<file path="config.mk">
export PLATFORM = ihp-sg13g2
export DESIGN_NAME = best_1ofn_cclut_pipe
export DESIGN_NICKNAME = d
export VERILOG_FILES = /design/src/rtl/cclut_sort_pkg.sv /design/src/rtl/best_2of2_cclut_node.sv /design/src/rtl/best_1ofn_cclut_pipe.sv
export SDC_FILE = /design/constraint.sdc
export NUM_CORES = 1
export LEC_CHECK = 0
export BUFFER_PORTS_ARGS = -buffer_cell sg13g2_buf_4
export CORE_MARGIN = 20
export CORE_UTILIZATION = 31
export CTS_BUF_LIST = sg13g2_buf_8
export DETAILED_ROUTE_END_ITERATION = 6
export HOLD_SLACK_MARGIN = 0.02
export PLACE_DENSITY_LB_ADDON = 0.05
export SLEW_MARGIN = 40
export SYNTH_ARGS = -nofsm -noshare
export SYNTH_HDL_FRONTEND = slang
export SYNTH_SLANG_ARGS = --single-unit
</file>
<file path="constraint.sdc">
create_clock -name clock -period 8.5 [get_ports clock]
set_input_delay 0.85 -clock clock [delete_from_list [all_inputs] [get_ports clock]]
set_output_delay 0.85 -clock clock [all_outputs]
set_load 0.02 [all_outputs]
</file>
<file path="src/rtl/cclut_sort_pkg.sv">
// Shared definitions for the ccLUT CLCT sorters: default widths, clog2, and the
// flat candidate record layout {prs, pat, cfeb_idx, key, carry} (carry in the LSBs).
package cclut_sort_pkg;

  localparam int unsigned DefaultMxpatb = 6;
  localparam int unsigned DefaultMxkeyb = 5;
  localparam int unsigned DefaultMxpatc = 11;

  function automatic int unsigned clog2(input int unsigned n);
    int unsigned r;
    int unsigned v;
    r = 0;
    v = (n > 0) ? n - 1 : 0;
    while (v > 0) begin
      v = v >> 1;
      r++;
    end
    return r;
  endfunction

  function automatic int unsigned rec_key_lsb(input int unsigned mxpatc);
    return mxpatc;
  endfunction

  function automatic int unsigned rec_idx_lsb(input int unsigned mxpatc, input int unsigned mxkeyb);
    return mxpatc + mxkeyb;
  endfunction

  function automatic int unsigned rec_pat_lsb(input int unsigned mxpatc, input int unsigned mxkeyb,
                                              input int unsigned mxcfebb);
    return mxpatc + mxkeyb + mxcfebb;
  endfunction

  // The prs (present) bit sits above pat so real channels always outrank pad leaves.
  function automatic int unsigned rec_prs_bit(input int unsigned mxpatc, input int unsigned mxkeyb,
                                              input int unsigned mxcfebb, input int unsigned mxpatb);
    return mxpatc + mxkeyb + mxcfebb + mxpatb;
  endfunction

endpackage

</file>
<file path="src/rtl/best_2of2_cclut_node.sv">
// One registered tournament node: picks the better of two candidate records (ties go left)
// and optionally tracks the runner-up of the combined subtree.
module best_2of2_cclut_node #(
  parameter int unsigned W        = 27,
  parameter int unsigned SortLsb  = 20,
  parameter bit          SecondEn = 1'b0
) (
  input  logic         clock,
  input  logic         reset,
  input  logic [W-1:0] a_best,
  input  logic [W-1:0] a_sec,
  input  logic [W-1:0] b_best,
  input  logic [W-1:0] b_sec,
  output logic [W-1:0] best,
  output logic [W-1:0] sec
);

  logic b_wins;
  assign b_wins = b_best[W-1:SortLsb] > a_best[W-1:SortLsb];

  always_ff @(posedge clock or posedge reset) begin
    if (reset) best <= '0;
    else       best <= b_wins ? b_best : a_best;
  end

  if (SecondEn) begin : g_second
    // Runner-up is the better of the loser's best and the winner's own runner-up;
    // the left-side contender always has the lower channel indices.
    logic [W-1:0] l_cand;
    logic [W-1:0] r_cand;
    assign l_cand = b_wins ? a_best : a_sec;
    assign r_cand = b_wins ? b_sec  : b_best;

    always_ff @(posedge clock or posedge reset) begin
      if (reset) sec <= '0;
      else       sec <= (r_cand[W-1:SortLsb] > l_cand[W-1:SortLsb]) ? r_cand : l_cand;
    end
  end else begin : g_no_second
    logic unused_sec_in;
    assign unused_sec_in = ^{a_sec, b_sec};
    assign sec = '0;
  end

endmodule

</file>
<file path="src/rtl/best_1ofn_cclut_pipe.sv">
// Pipelined best-1-of-N ccLUT CLCT sorter: registered binary tree, one stage per level.
// Define BEST_1OFN_SECOND_EN to add the runner-up outputs second_pat/second_key/second_carry.
module best_1ofn_cclut_pipe
  import cclut_sort_pkg::*;
#(
  parameter int unsigned NCFEB   = 7,
  parameter int unsigned MXPATB  = DefaultMxpatb,
  parameter int unsigned MXKEYB  = DefaultMxkeyb,
  parameter int unsigned MXPATC  = DefaultMxpatc,
  parameter int unsigned MXCFEBB = 3
) (
  input  logic                       clock,
  input  logic                       reset,
  input  logic                       in_valid,
  input  logic [NCFEB*MXPATB-1:0]    pat_in,
  input  logic [NCFEB*MXKEYB-1:0]    key_in,
  input  logic [NCFEB*MXPATC-1:0]    carry_in,
  output logic                       out_valid,
  output logic [MXPATB-1:0]          best_pat,
  output logic [MXCFEBB+MXKEYB-1:0]  best_key,
  output logic [MXPATC-1:0]          best_carry
`ifdef BEST_1OFN_SECOND_EN
  ,
  output logic [MXPATB-1:0]          second_pat,
  output logic [MXCFEBB+MXKEYB-1:0]  second_key,
  output logic [MXPATC-1:0]          second_carry
`endif
);

  localparam int unsigned LAT     = clog2(NCFEB);
  localparam int unsigned NP      = 1 << LAT;
  localparam int unsigned KeyLsb  = rec_key_lsb(MXPATC);
  localparam int unsigned PatLsb  = rec_pat_lsb(MXPATC, MXKEYB, MXCFEBB);
  localparam int unsigned PrsBit  = rec_prs_bit(MXPATC, MXKEYB, MXCFEBB, MXPATB);
  localparam int unsigned W       = PrsBit + 1;
`ifdef BEST_1OFN_SECOND_EN
  localparam bit          SecondEn = 1'b1;
`else
  localparam bit          SecondEn = 1'b0;
`endif

  if (NCFEB < 2 || (1 << MXCFEBB) < NCFEB) begin : g_bad_cfg
    $error("best_1ofn_cclut_pipe: need NCFEB >= 2 and 2**MXCFEBB >= NCFEB");
  end

  // Heap-indexed tree: node n has children 2n and 2n+1, leaves at NP..2*NP-1.
  logic [W-1:0] best_t [1:2*NP-1];
  logic [W-1:0] sec_t  [1:2*NP-1];

  for (genvar i = 0; i < NP; i++) begin : g_leaf
    if (i < NCFEB) begin : g_real
      assign best_t[NP+i] = {1'b1, pat_in[i*MXPATB +: MXPATB], MXCFEBB'(i),
                             key_in[i*MXKEYB +: MXKEYB], carry_in[i*MXPATC +: MXPATC]};
    end else begin : g_pad
      assign best_t[NP+i] = '0;
    end
    assign sec_t[NP+i] = '0;
  end

  for (genvar n = 1; n < NP; n++) begin : g_node
    best_2of2_cclut_node #(
      .W        (W),
      .SortLsb  (PatLsb + 1),
      .SecondEn (SecondEn)
    ) u_node (
      .clock  (clock),
      .reset  (reset),
      .a_best (best_t[2*n]),
      .a_sec  (sec_t[2*n]),
      .b_best (best_t[2*n+1]),
      .b_sec  (sec_t[2*n+1]),
      .best   (best_t[n]),
      .sec    (sec_t[n])
    );
  end

  logic [LAT-1:0] vld_q;

  always_ff @(posedge clock or posedge reset) begin
    if (reset) begin
      vld_q <= '0;
    end else begin
      vld_q[0] <= in_valid;
      for (int unsigned s = 1; s < LAT; s++) vld_q[s] <= vld_q[s-1];
    end
  end

  assign out_valid  = vld_q[LAT-1];
  assign best_pat   = best_t[1][PatLsb +: MXPATB];
  assign best_key   = best_t[1][KeyLsb +: MXCFEBB+MXKEYB];
  assign best_carry = best_t[1][MXPATC-1:0];

`ifdef BEST_1OFN_SECOND_EN
  assign second_pat   = sec_t[1][PatLsb +: MXPATB];
  assign second_key   = sec_t[1][KeyLsb +: MXCFEBB+MXKEYB];
  assign second_carry = sec_t[1][MXPATC-1:0];

  logic unused_bits;
  assign unused_bits = best_t[1][PrsBit] ^ sec_t[1][PrsBit];
`else
  logic unused_bits;
  assign unused_bits = ^{best_t[1][PrsBit], sec_t[1]};
`endif

endmodule

</file>
==> summary.md, run 1 <==
| Metric | Value |
|---|---|
| DP Wirelength | `between 20000 and 25000 um` |
| Most frequent CP cell | `buf_1` |
| Most frequent cells in the layout | `182 x buf_4, 169 x dfrbpq_1, 98 x mux2_1` |
| Skew final | `approximately 0.0048 ns` |
| Crit end category | `flip-flop` |
| Gr usage total | `0.0588` |
| Share of post-route cells with drive strength above 1 | `0.276` |
| Final setup TNS | `0 ns` |
| Worst-path fanout max | `8` |
| Total Power | `2220 uW` |
| First-pass GRT wire length | `~41000 um` |
| CTS Buffer Depth | `3` |
| DR WL Metal3 | `13200 um` |
| ANT nets after route | `0` |
| Commonest non-fill, non-tap cell in the layout | `buf_4` |
| Slew Limit Headroom | `0.753` |
| IO Pins | `183` |
| Syn Inst Count | `approximately 630` |
| Critical path buffers and inverters | `3` |
| Synth Net Count | `784` |
| Fin nets | `between 1000 and 1500` |
| Unrepaired setup endpoints after global routing | `false` |
| Fmax | `0.457 GHz` |
| Detailed Routing Iterations Pass 1 | `4` |
| Site Rows | `54` |
| Vias in the first global route | `between 5000 and 6000` |
| Cell area after synthesis | `13500 um2` |
| CP peak stage delay | `about 0.4 ns` |
| Max-fanout violation count | `1` |
| Slowest cell on the critical path | `o21ai_1` |
| Ys Warns | `1` |
| DR DRC count | `0` |
| Metal4 Wirelength | `418 um` |
| Reg-to-Reg End | `g_node[3].u_node.best[9]$_DFF_PP0_` |
| Failing checks | `fanout limit` |
| Final hold vios | `0` |
| Period utilization | `0.257` |
| Initial DRC Count | `198` |
| Worst slew pin tran | `0.620 ns` |
| Die width | `about 250 um` |
| Tmin final | `about 2.2 ns` |
| Avg WL per Cell | `31.3 um` |
| CP delay by family, top | `buffers and inverters` |
| Die area | `61800 um2` |
| Routed vias/inst | `6.01` |
| Crit path cell chain | `buf_4 > nor2b_1 > nor2_1 > a21oi_1 > o21ai_1 > buf_1 > buf_1 > mux2_1` |
| Max VDD drop | `1530 uV` |
| Tightest Hold Check Type | `flip-flop to flip-flop` |
| Worst-path clk slew | `0.03 ns` |
| Crit path DAT | `2.37 ns` |
| Max-slew violations | `0` |
| R2R depth | `6` |
| Max cap viols | `0` |
| Critical Path RT | `~8.7 ns` |
| Wl on Metal2 | `between 10000 and 15000 um` |
| Post-CTS Setup Bufs | `0` |
| Area Overhead vs Synth | `26.7%` |
| Clock sinks | `~170` |
| Outcome | `finished with violations` |
| Setup Crit Path Kind | `input pin to flip-flop` |
| Clock Latency Late Sink | `0.30 ns` |
| Sequential-to-total area share from yosys stat | `0.614` |
| Antenna violations before repair | `0` |
| Syn avg cell area | `21.5 um2` |
| Largest net degree at the start of global routing | `17` |
| Static Leak | `1.72 uW` |
| R2R setup slack | `6.80 ns` |
| Worst r2r src | `g_node[7].u_node.best[20]$_DFF_PP0_` |
| Core ar. | `42500 um2` |
| Die height | `249 um` |
| Most area-hungry cell type in the Yosys netlist | `dfrbpq_1` |
| Ant diodes | `0` |
| Hold depth | `0` |
| Hold WS | `0.189 ns` |
| CTS Buf Count | `49` |
| Hold Startpoint | `vld_q[1]$_DFF_PP0_` |
| Initial Util | `0.317` |
| Yosys cell types | `28` |
| Hold_buf cts | `0` |
| Largest cells by area after synthesis | `dfrbpq_1 61%, mux2_1 13%, nand2_1 2.9%` |
| Power Density | `130 nW/um2` |
| N_taps | `0` |
| Worst hold endpoint | `vld_q[2]$_DFF_PP0_` |
| CP Launch Type | `input pin` |
| CTS H-tree depth | `5` |
| Root Buffer | `buf_8` |
| WL final | `27200 um` |
| Total congestion overflow | `0` |
| CTS tree | `built` |
| Top Layer Used | `Metal5` |
| PortBufs | `182` |
| Gpl congestion | `0.561` |
| Vias | `5216` |
| Final setup viols | `0` |
| Top-area cell type share of the netlist area | `0.614` |
| Worst path depth | `8` |
| Count of state elements after synthesis | `roughly 170` |
| Cts repair resizes | `0` |
-- synthesized netlist by cell type --
| library cell | count |
|---|---|
| nand3b_1 | 1 |
| nor2_1 | 8 |
| nand3_1 | 24 |
| nor2b_2 | 3 |
| a22oi_1 | 23 |
| inv_1 | 28 |
| xor2_1 | 4 |
| nand4_1 | 23 |
| nand2_1 | 54 |
| or3_1 | 3 |
| a221oi_1 | 8 |
| a21oi_1 | 11 |
| buf_16 | 2 |
| o21ai_1 | 21 |
| and2_1 | 23 |
| tiehi | 1 |
| nor2b_1 | 15 |
| nand2b_1 | 16 |
| buf_8 | 10 |
| or2_1 | 25 |
| mux2_1 | 98 |
| nor3_1 | 5 |
| dfrbpq_1 | 169 |
| nor4_2 | 2 |
| buf_2 | 8 |
| mux2_2 | 1 |
| buf_1 | 38 |
| a21oi_2 | 3 |
-- layer usage --
layer / global-route usage / vias to the layer above
Metal5: 0 / -
Metal4: 0.000355 / 4
Metal3: 0.103 / 99
Metal2: 0.135 / 2369
Metal1: - / 2744
-- where the power goes --
part	switching [uW]	internal, uW	total [uW]
logic	141	177	318
clock network	231	425	657
registers	33.3	1210	1250
total	406	1820	2220
-- worst max-delay path by stage --
stage | startpoint | endpoint | slack, ns
after floorplan | reset | g_node[1].u_node.best[0]$_DFF_PP0_ | 4.57
after global placement | pat_in[8] | g_node[4].u_node.best[7]$_DFF_PP0_ | 6.06
after detailed placement | pat_in[3] | g_node[4].u_node.best[4]$_DFF_PP0_ | 5.99
after CTS | pat_in[3] | g_node[4].u_node.best[4]$_DFF_PP0_ | 6.32
after global routing | pat_in[3] | g_node[4].u_node.best[6]$_DFF_PP0_ | 6.19
final | pat_in[3] | g_node[4].u_node.best[6]$_DFF_PP0_ | 6.31
-- logic make-up after synthesis --
logic type / share of synthesized area
other: 0.000538
DFF: 0.614
xor gates and xnor gates: 0.00431
and+or+nand+nor: 0.134
buffers and inverters: 0.0614
AOI/OAI and AO/OA: 0.0519
muxes: 0.133
-- through the flow --
step | instances | utilization | cell area (um2) | worst slack [ns]
global placement | 810 | 0.373 | 15900 | 6.06
global route | 868 | 0.402 | 17100 | 6.19
CTS | 868 | 0.402 | 17100 | 6.32
finish | 868 | 0.402 | 17100 | 6.31
detailed placement | 810 | 0.373 | 15900 | 5.99
floorplan | 627 | - | 13500 | 4.57
-- worst register-to-register path: cells and delay by family (launching register included) --
| family | cells | stage delay [ns] |
|---|---|---|
| buffers and inverters | 1 | 0.38 |
| AND/OR/NAND/NOR | 1 | 0.09 |
| multiplexers | 1 | 0.24 |
| AO/OA/AOI/OAI | 3 | 0.69 |
| flip-flops | 1 | 0.17 |
-- registers in the layout (all words and copies together), names as in the netlist --
signal,count
g_node.u_node.best,166
vld_q,3
-- area by class of cell --
| class | instances | area, um2 |
|---|---|---|
| Clock buffer | 49 | 1160 |
| Clock inverter | 9 | 49.0 |
| Multi-Input combinational cell | 371 | 4370 |
| Inverter | 28 | 152 |
| Timing Repair Buffer | 241 | 3070 |
| Fill cell | 2551 | 25400 |
| Sequential cell | 169 | 8280 |
| Tie cell | 1 | 7.26 |
No activity file was read; power rests on OpenSTA's default activity.
==> run 2: changes to the inputs <==
==> constraint.sdc (replaced) <==
create_clock -name clock -period 1.9 [get_ports clock]
set_input_delay 0.19 -clock clock [delete_from_list [all_inputs] [get_ports clock]]
set_output_delay 0.19 -clock clock [all_outputs]
set_load 0.02 [all_outputs]
==> run 2 against run 1 <==
Compared with the run above:
- the flow still finishes with violations (fanout limit)
- core utilization up 1.1 points
- first-iteration DRC count up 1.0%
- critical path depth down 1
- register-to-register slack worse by 6.3 ns
- clock-buffer cell count unchanged
- critical endpoint is now g_node[2].u_node.best[6]$_DFF_PP0_
- critical path type is now flip-flop to flip-flop
- sequential power rose to 4.5 times the previous value
- die area unchanged
- power rose to 4.5 times the previous value
- cell count up 3.8%
- global-route usage up 0.16 points
==> summary.md, run 2 (synthesized netlist as in run 1, its figures left out) <==
| Metric | Value |
|---|---|
| Tmin final | `1.43 ns` |
| Area Overhead vs Synth | `30.1%` |
| Vias | `5255` |
| Reg area | `approximately 8300 um2` |
| Detailed Routing Iterations Pass 1 | `4` |
| Routed vias/inst | `around 5.8` |
| Switching power share of the total | `0.183` |
| IO Pins | `183` |
| Clock Latency Late Sink | `0.30 ns` |
| DR WL Metal3 | `about 13000 um` |
| Worst setup startpoint | `g_node[5].u_node.best[20]$_DFF_PP0_` |
| Cts repair resizes | `0` |
| Tightest Hold Check Type | `input pin to flip-flop` |
| Root Buffer | `buf_8` |
| DR DRC count | `0` |
| Critical Path End | `g_node[2].u_node.best[6]$_DFF_PP0_` |
| Max VDD drop | `6120 uV` |
| Largest net degree at the start of global routing | `17` |
| Initial DRC Count | `200` |
| Placed inst area | `roughly 16000 um2` |
| Fill count | `2525` |
| Finished Core Util | `0.413` |
| Logic pwr share | `0.147` |
| Final setup viols | `0` |
| Die height | `roughly 250 um` |
| Worst slew pin tran | `0.404 ns` |
| CP peak stage delay | `0.32 ns` |
| Regs by FF count | `g_node.u_node.best x166, vld_q x3` |
| Most frequent cells in the layout | `182 x buf_4, 169 x dfrbpq_1, 98 x mux2_1` |
| Crit path cell chain | `nor2b_1 > a21oi_1 > o21ai_1 > buf_1 > buf_1 > or2_1 > nand4_1` |
| Die width | `249 um` |
| Wl on Metal2 | `13900 um` |
| Worst-path fanout max | `8` |
| Total congestion overflow | `0` |
| R2R setup slack | `0.47 ns` |
| Slew Limit Headroom | `0.839` |
| Unrepaired setup endpoints after global routing | `false` |
| Crit path DAT | `1.57 ns` |
| Slowest cell on the critical path | `o21ai_1` |
| Failing checks | `fanout limit` |
| Avg WL per Cell | `a little over 30 um` |
| Core ar. | `42500 um2` |
| P_int | `8160 uW` |
| Vias in the first global route | `roughly 5800` |
| Initial Util | `0.317` |
| Static Leak | `1.70 uW` |
| Worst r2r src | `g_node[5].u_node.best[20]$_DFF_PP0_` |
| Design area | `between 15000 and 20000 um2` |
| Crit end category | `flip-flop` |
| Outcome | `finished with violations` |
| Skew final | `0.00867 ns` |
| CTS Buffer Depth | `3` |
| Area occupied by multi-input gates | `4370 um2` |
| Reg-to-Reg End | `g_node[2].u_node.best[6]$_DFF_PP0_` |
| Top Layer Used | `Metal4` |
| N_taps | `0` |
| Most frequent CP cell | `buf_1` |
| Period utilization | `0.753` |
| Most flops, register | `g_node.u_node.best` |
| Hold WS | `between 0.05 and 0.06 ns` |
| Metal4 Wirelength | `458 um` |
| CTS H-tree depth | `5` |
| Site Rows | `54` |
| Critical Path RT | `2.04 ns` |
| Max reg flops | `166` |
| Final setup TNS | `0 ns` |
| Die area | `61800 um2` |
| R2R depth | `7` |
| Max cap viols | `0` |
| CTS tree | `built` |
| Commonest non-fill, non-tap cell in the layout | `buf_4` |
| Clock power share | `0.294` |
| Clock sinks | `169` |
| Worst-path clk slew | `0.03 ns` |
| Max-fanout violation count | `1` |
| Fin nets | `approximately 1100` |
| Flop pwr share | `0.559` |
| Sw Pwr | `1830 uW` |
| PortBufs | `182` |
| Antenna violations before repair | `0` |
| First-pass GRT wire length | `42100 um` |
| Share of post-route cells with drive strength above 1 | `0.274` |
| Ant diodes | `0` |
| DP Wirelength | `22000 um` |
| Final hold vios | `0` |
| Gr usage total | `0.0604` |
| Max-slew violations | `0` |
| Power Density | `570 nW/um2` |
| CP Launch Type | `flip-flop` |
| Fmax | `0.699 GHz` |
| Gpl congestion | `0.555` |
| ANT nets after route | `0` |
| CTS Buf Count | `49` |
| Setup Crit Path Kind | `flip-flop to flip-flop` |
| WL final | `27700 um` |
-- run 2: cell count changes in the layout (fill, tap and decap cells not counted) --
cell and change:
dlygate4sd3_1 +23, buf_2 +6, buf_1 +4, inv_1 -1
inv_2 +1
-- run 2: final cells by class --
class	count	share of cell area
tie cells	1	0.000414
repair buffers	274	0.201
clock buffers	49	0.0659
clock inverters	9	0.00279
flip-flops and latches	169	0.472
inverters	28	0.00879
multi-input cells	371	0.249
-- run 2: critical path, delay by kind of cell (launching register included) --
kind | cells | cell delay, ns
buffers and inverters | 2 | 0.34
flip-flops | 1 | 0.18
AND/OR/NAND/NOR | 3 | 0.35
AO/OA/AOI/OAI | 2 | 0.40
-- run 2: worst min-delay path by stage --
stage                       startpoint                                  end  cells after the start
floorplan           vld_q[0]$_DFF_PP0_                   vld_q[1]$_DFF_PP0_                      0
global placement    vld_q[0]$_DFF_PP0_                   vld_q[1]$_DFF_PP0_                      0
detailed placement  vld_q[1]$_DFF_PP0_                   vld_q[2]$_DFF_PP0_                      0
CTS                         pat_in[10]  g_node[4].u_node.best[23]$_DFF_PP0_                      3
global route                 pat_in[4]  g_node[4].u_node.best[23]$_DFF_PP0_                      3
finish                      pat_in[10]  g_node[4].u_node.best[23]$_DFF_PP0_                      3
-- run 2: stage by stage --
stage,total power (uW),instances,setup WS [ns]
after floorplan,6560,627,0.0393
after global placement,7090,820,0.398
after detailed placement,7100,820,0.368
after CTS,10100,901,0.426
after global routing,10400,901,0.304
final,9990,901,0.470
-- run 2: timing repair --
item                      in CTS  in global routing
setup buffers                  0                  0
hold buffers                  23                  0
hold endpoints to repair      23                  0
-- run 2: metal layers --
layer,vias to the layer above,GRT usage
Metal5,-,0
Metal4,0,0
Metal3,96,0.105
Metal2,2354,0.140
Metal1,2805,-
-- run 2: power groups by stage --
stage	clock network, uW	registers [uW]	logic [uW]
after global routing	3160	5630	1610
after global placement	0	5630	1460
after floorplan	0	5560	1000
after CTS	3000	5600	1510
final	2930	5590	1470
after detailed placement	0	5630	1470
==> run 3: changes to the inputs <==
==> constraint.sdc (replaced) <==
create_clock -name clock -period 1.3 [get_ports clock]
set_input_delay 0.13 -clock clock [delete_from_list [all_inputs] [get_ports clock]]
set_output_delay 0.13 -clock clock [all_outputs]
set_load 0.02 [all_outputs]
==> run 3 against run 2 <==
Compared with the run above:
- the run still ends with fanout limit unresolved
- combinational power up 72%
- worst hold slack worse by 0.020 ns
- via count up 8.5%
- worst setup slack worse by 0.42 ns
- die area unchanged
- first-iteration DRC count unchanged
- sequential power up 46%
- power up 50%
- cell count up 13%
==> summary.md, run 3 (synthesized netlist as in run 1, its figures left out) <==
| Metric | Value |
|---|---|
| Outcome | `finished with violations` |
| Failing checks | `fanout limit` |
| Ant diodes | `0` |
| Unrepaired setup endpoints after global routing | `false` |
| Site Rows | `54` |
| CTS Buffer Depth | `3` |
| Max-fanout violation count | `1` |
| Root Buffer | `buf_8` |
| Gr usage total | `0.0620` |
| Final setup viols | `0` |
| Worst slew pin tran | `0.276 ns` |
| Avg WL per Cell | `27.8 um` |
| Worst-path clk slew | `0.03 ns` |
| CTS H-tree depth | `5` |
| Tightest Hold Check Type | `input pin to flip-flop` |
| CP Launch Type | `input pin` |
| Slew Limit Headroom | `0.890` |
| DP Wirelength | `about 21000 um` |
| Regs by FF count | `g_node.u_node.best x166, vld_q x3` |
| Share of post-route cells with drive strength above 1 | `0.266` |
| PortBufs | `182` |
| Area Overhead vs Synth | `45.6%` |
| Most frequent cells in the layout | `185 x buf_4, 169 x dfrbpq_1, 133 x dlygate4sd3_1` |
| ANT nets after route | `0` |
| CTS tree | `built` |
| Initial Util | `0.317` |
| Antenna violations before repair | `0` |
| Most flops, register | `g_node.u_node.best` |
| Routed vias/inst | `between 5 and 6` |
| Setup Crit Path Kind | `input pin to flip-flop` |
| Max reg flops | `about 170` |
| Crit end category | `flip-flop` |
| Max-slew violations | `0` |
| Gpl congestion | `0.557` |
| Fin nets | `1171` |
| CTS Buf Count | `a little under 50` |
| Skew final | `0.00409 ns` |
| Clock sinks | `169` |
| Vias | `5703` |
| First-pass GRT wire length | `44200 um` |
| Vias in the first global route | `roughly 6400` |
| Largest net degree at the start of global routing | `17` |
| Die height | `249 um` |
| Die width | `about 250 um` |
| N_taps | `0` |
| Static Leak | `1.62 uW` |
| Power Density | `between 700 and 800 nW/um2` |
| WL final | `28400 um` |
| Fmax | `0.798 GHz` |
| Max VDD drop | `13200 uV` |
| Final setup TNS | `0 ns` |
| DR DRC count | `0` |
| Critical Path RT | `1.48 ns` |
| IO Pins | `183` |
| Non-Filler Instances | `roughly 1000` |
| Detailed Routing Iterations Pass 1 | `7` |
| Clock Latency Late Sink | `0.30 ns` |
| Initial DRC Count | `200` |
| Final hold vios | `0` |
| Placed Cells | `827` |
| Core ar. | `42500 um2` |
| R2R setup slack | `~0.090 ns` |
| Tmin final | `1.25 ns` |
| Period utilization | `0.964` |
| Commonest non-fill, non-tap cell in the layout | `buf_4` |
| Max cap viols | `0` |
| Crit path DAT | `around 1.4 ns` |
| Die area | `around 60000 um2` |
| Total congestion overflow | `0` |
| Worst-path fanout max | `4` |
==> run 3: cell types whose count changed in the layout (fill, tap and decap cells not counted) <==
| cell | delta |
|---|---|
| nor2_1 | -1 |
| buf_1 | -14 |
| inv_2 | -1 |
| buf_4 | +3 |
| inv_4 | +1 |
| dlygate4sd3_1 | +110 |
| nor2_2 | +1 |
| buf_2 | +11 |
| buf_8 | +10 |
==> run 3: timing repair <==
action                                  CTS  global route
endpoints found under the setup margin    0            20
hold buffers                            128             5
resized for setup                         0             7
setup buffers                             0             3
endpoints found under the hold margin    77             3
==> run 3: per-layer routing <==
metal | up-vias | wire (um) | global-route usage
Metal4 | 0 | 283 | 0
Metal5 | - | 0 | 0
Metal1 | 3048 | - | -
Metal2 | 2590 | 14600 | 0.145
Metal3 | 65 | 13500 | 0.107
==> run 3: worst max-delay path, stage by stage <==
cell	delay, ns
dlygate4sd3_1	0.36
buf_4	0.10
inv_1	0.03
o21ai_1	0.14
a21oi_1	0.10
o21ai_1	0.14
buf_4	0.15
buf_1	0.11
mux2_1	0.18
==> run 3: power by group <==
group | total (uW) | internal [uW] | switching (uW)
Sequential | 8160 | 7940 | 219
Clock | 4290 | 2780 | 1510
Combinational | 2530 | 1550 | 982
Total | 15000 | 12300 | 2710
==> run 3: worst paths after layout <==
path	startpoint	to	depth (start not counted)
max in group asynchronous	reset	g_node[3].u_node.best[15]$_DFF_PP0_	4
min in group asynchronous	reset	g_node[7].u_node.best[21]$_DFF_PP0_	2
max	pat_in[8]	g_node[4].u_node.best[5]$_DFF_PP0_	9
min	carry_in[28]	g_node[5].u_node.best[6]$_DFF_PP0_	2
max reg2reg	g_node[3].u_node.best[21]$_DFF_PP0_	g_node[1].u_node.best[23]$_DFF_PP0_	6
min reg2reg	vld_q[0]$_DFF_PP0_	vld_q[1]$_DFF_PP0_	0
==> run 3: through the flow <==
stage	area (um2)	hold slack (ns)	worst slack (ns)	power [uW]	utilization
finish	19600	0.0366	0.0472	15000	0.462
global route	19600	0.0189	0.00642	15600	0.462
CTS	19500	0.0223	0.0399	15100	0.459
detailed placement	16200	0.184	0.0574	10500	0.381
global placement	16200	0.186	0.0832	10400	0.381
floorplan	13500	0.162	0.223	9580	-
==> run 3: layout make-up <==
type                    instances  area (um2)
clock inverters                 9        49.0
clock buffers                  49        1160
repair buffers                394        5600
flip-flops and latches        169        8280
fillers                      2415       22900
multi-input cells             371        4370
tie cells                       1        7.26
inverters                      28         158
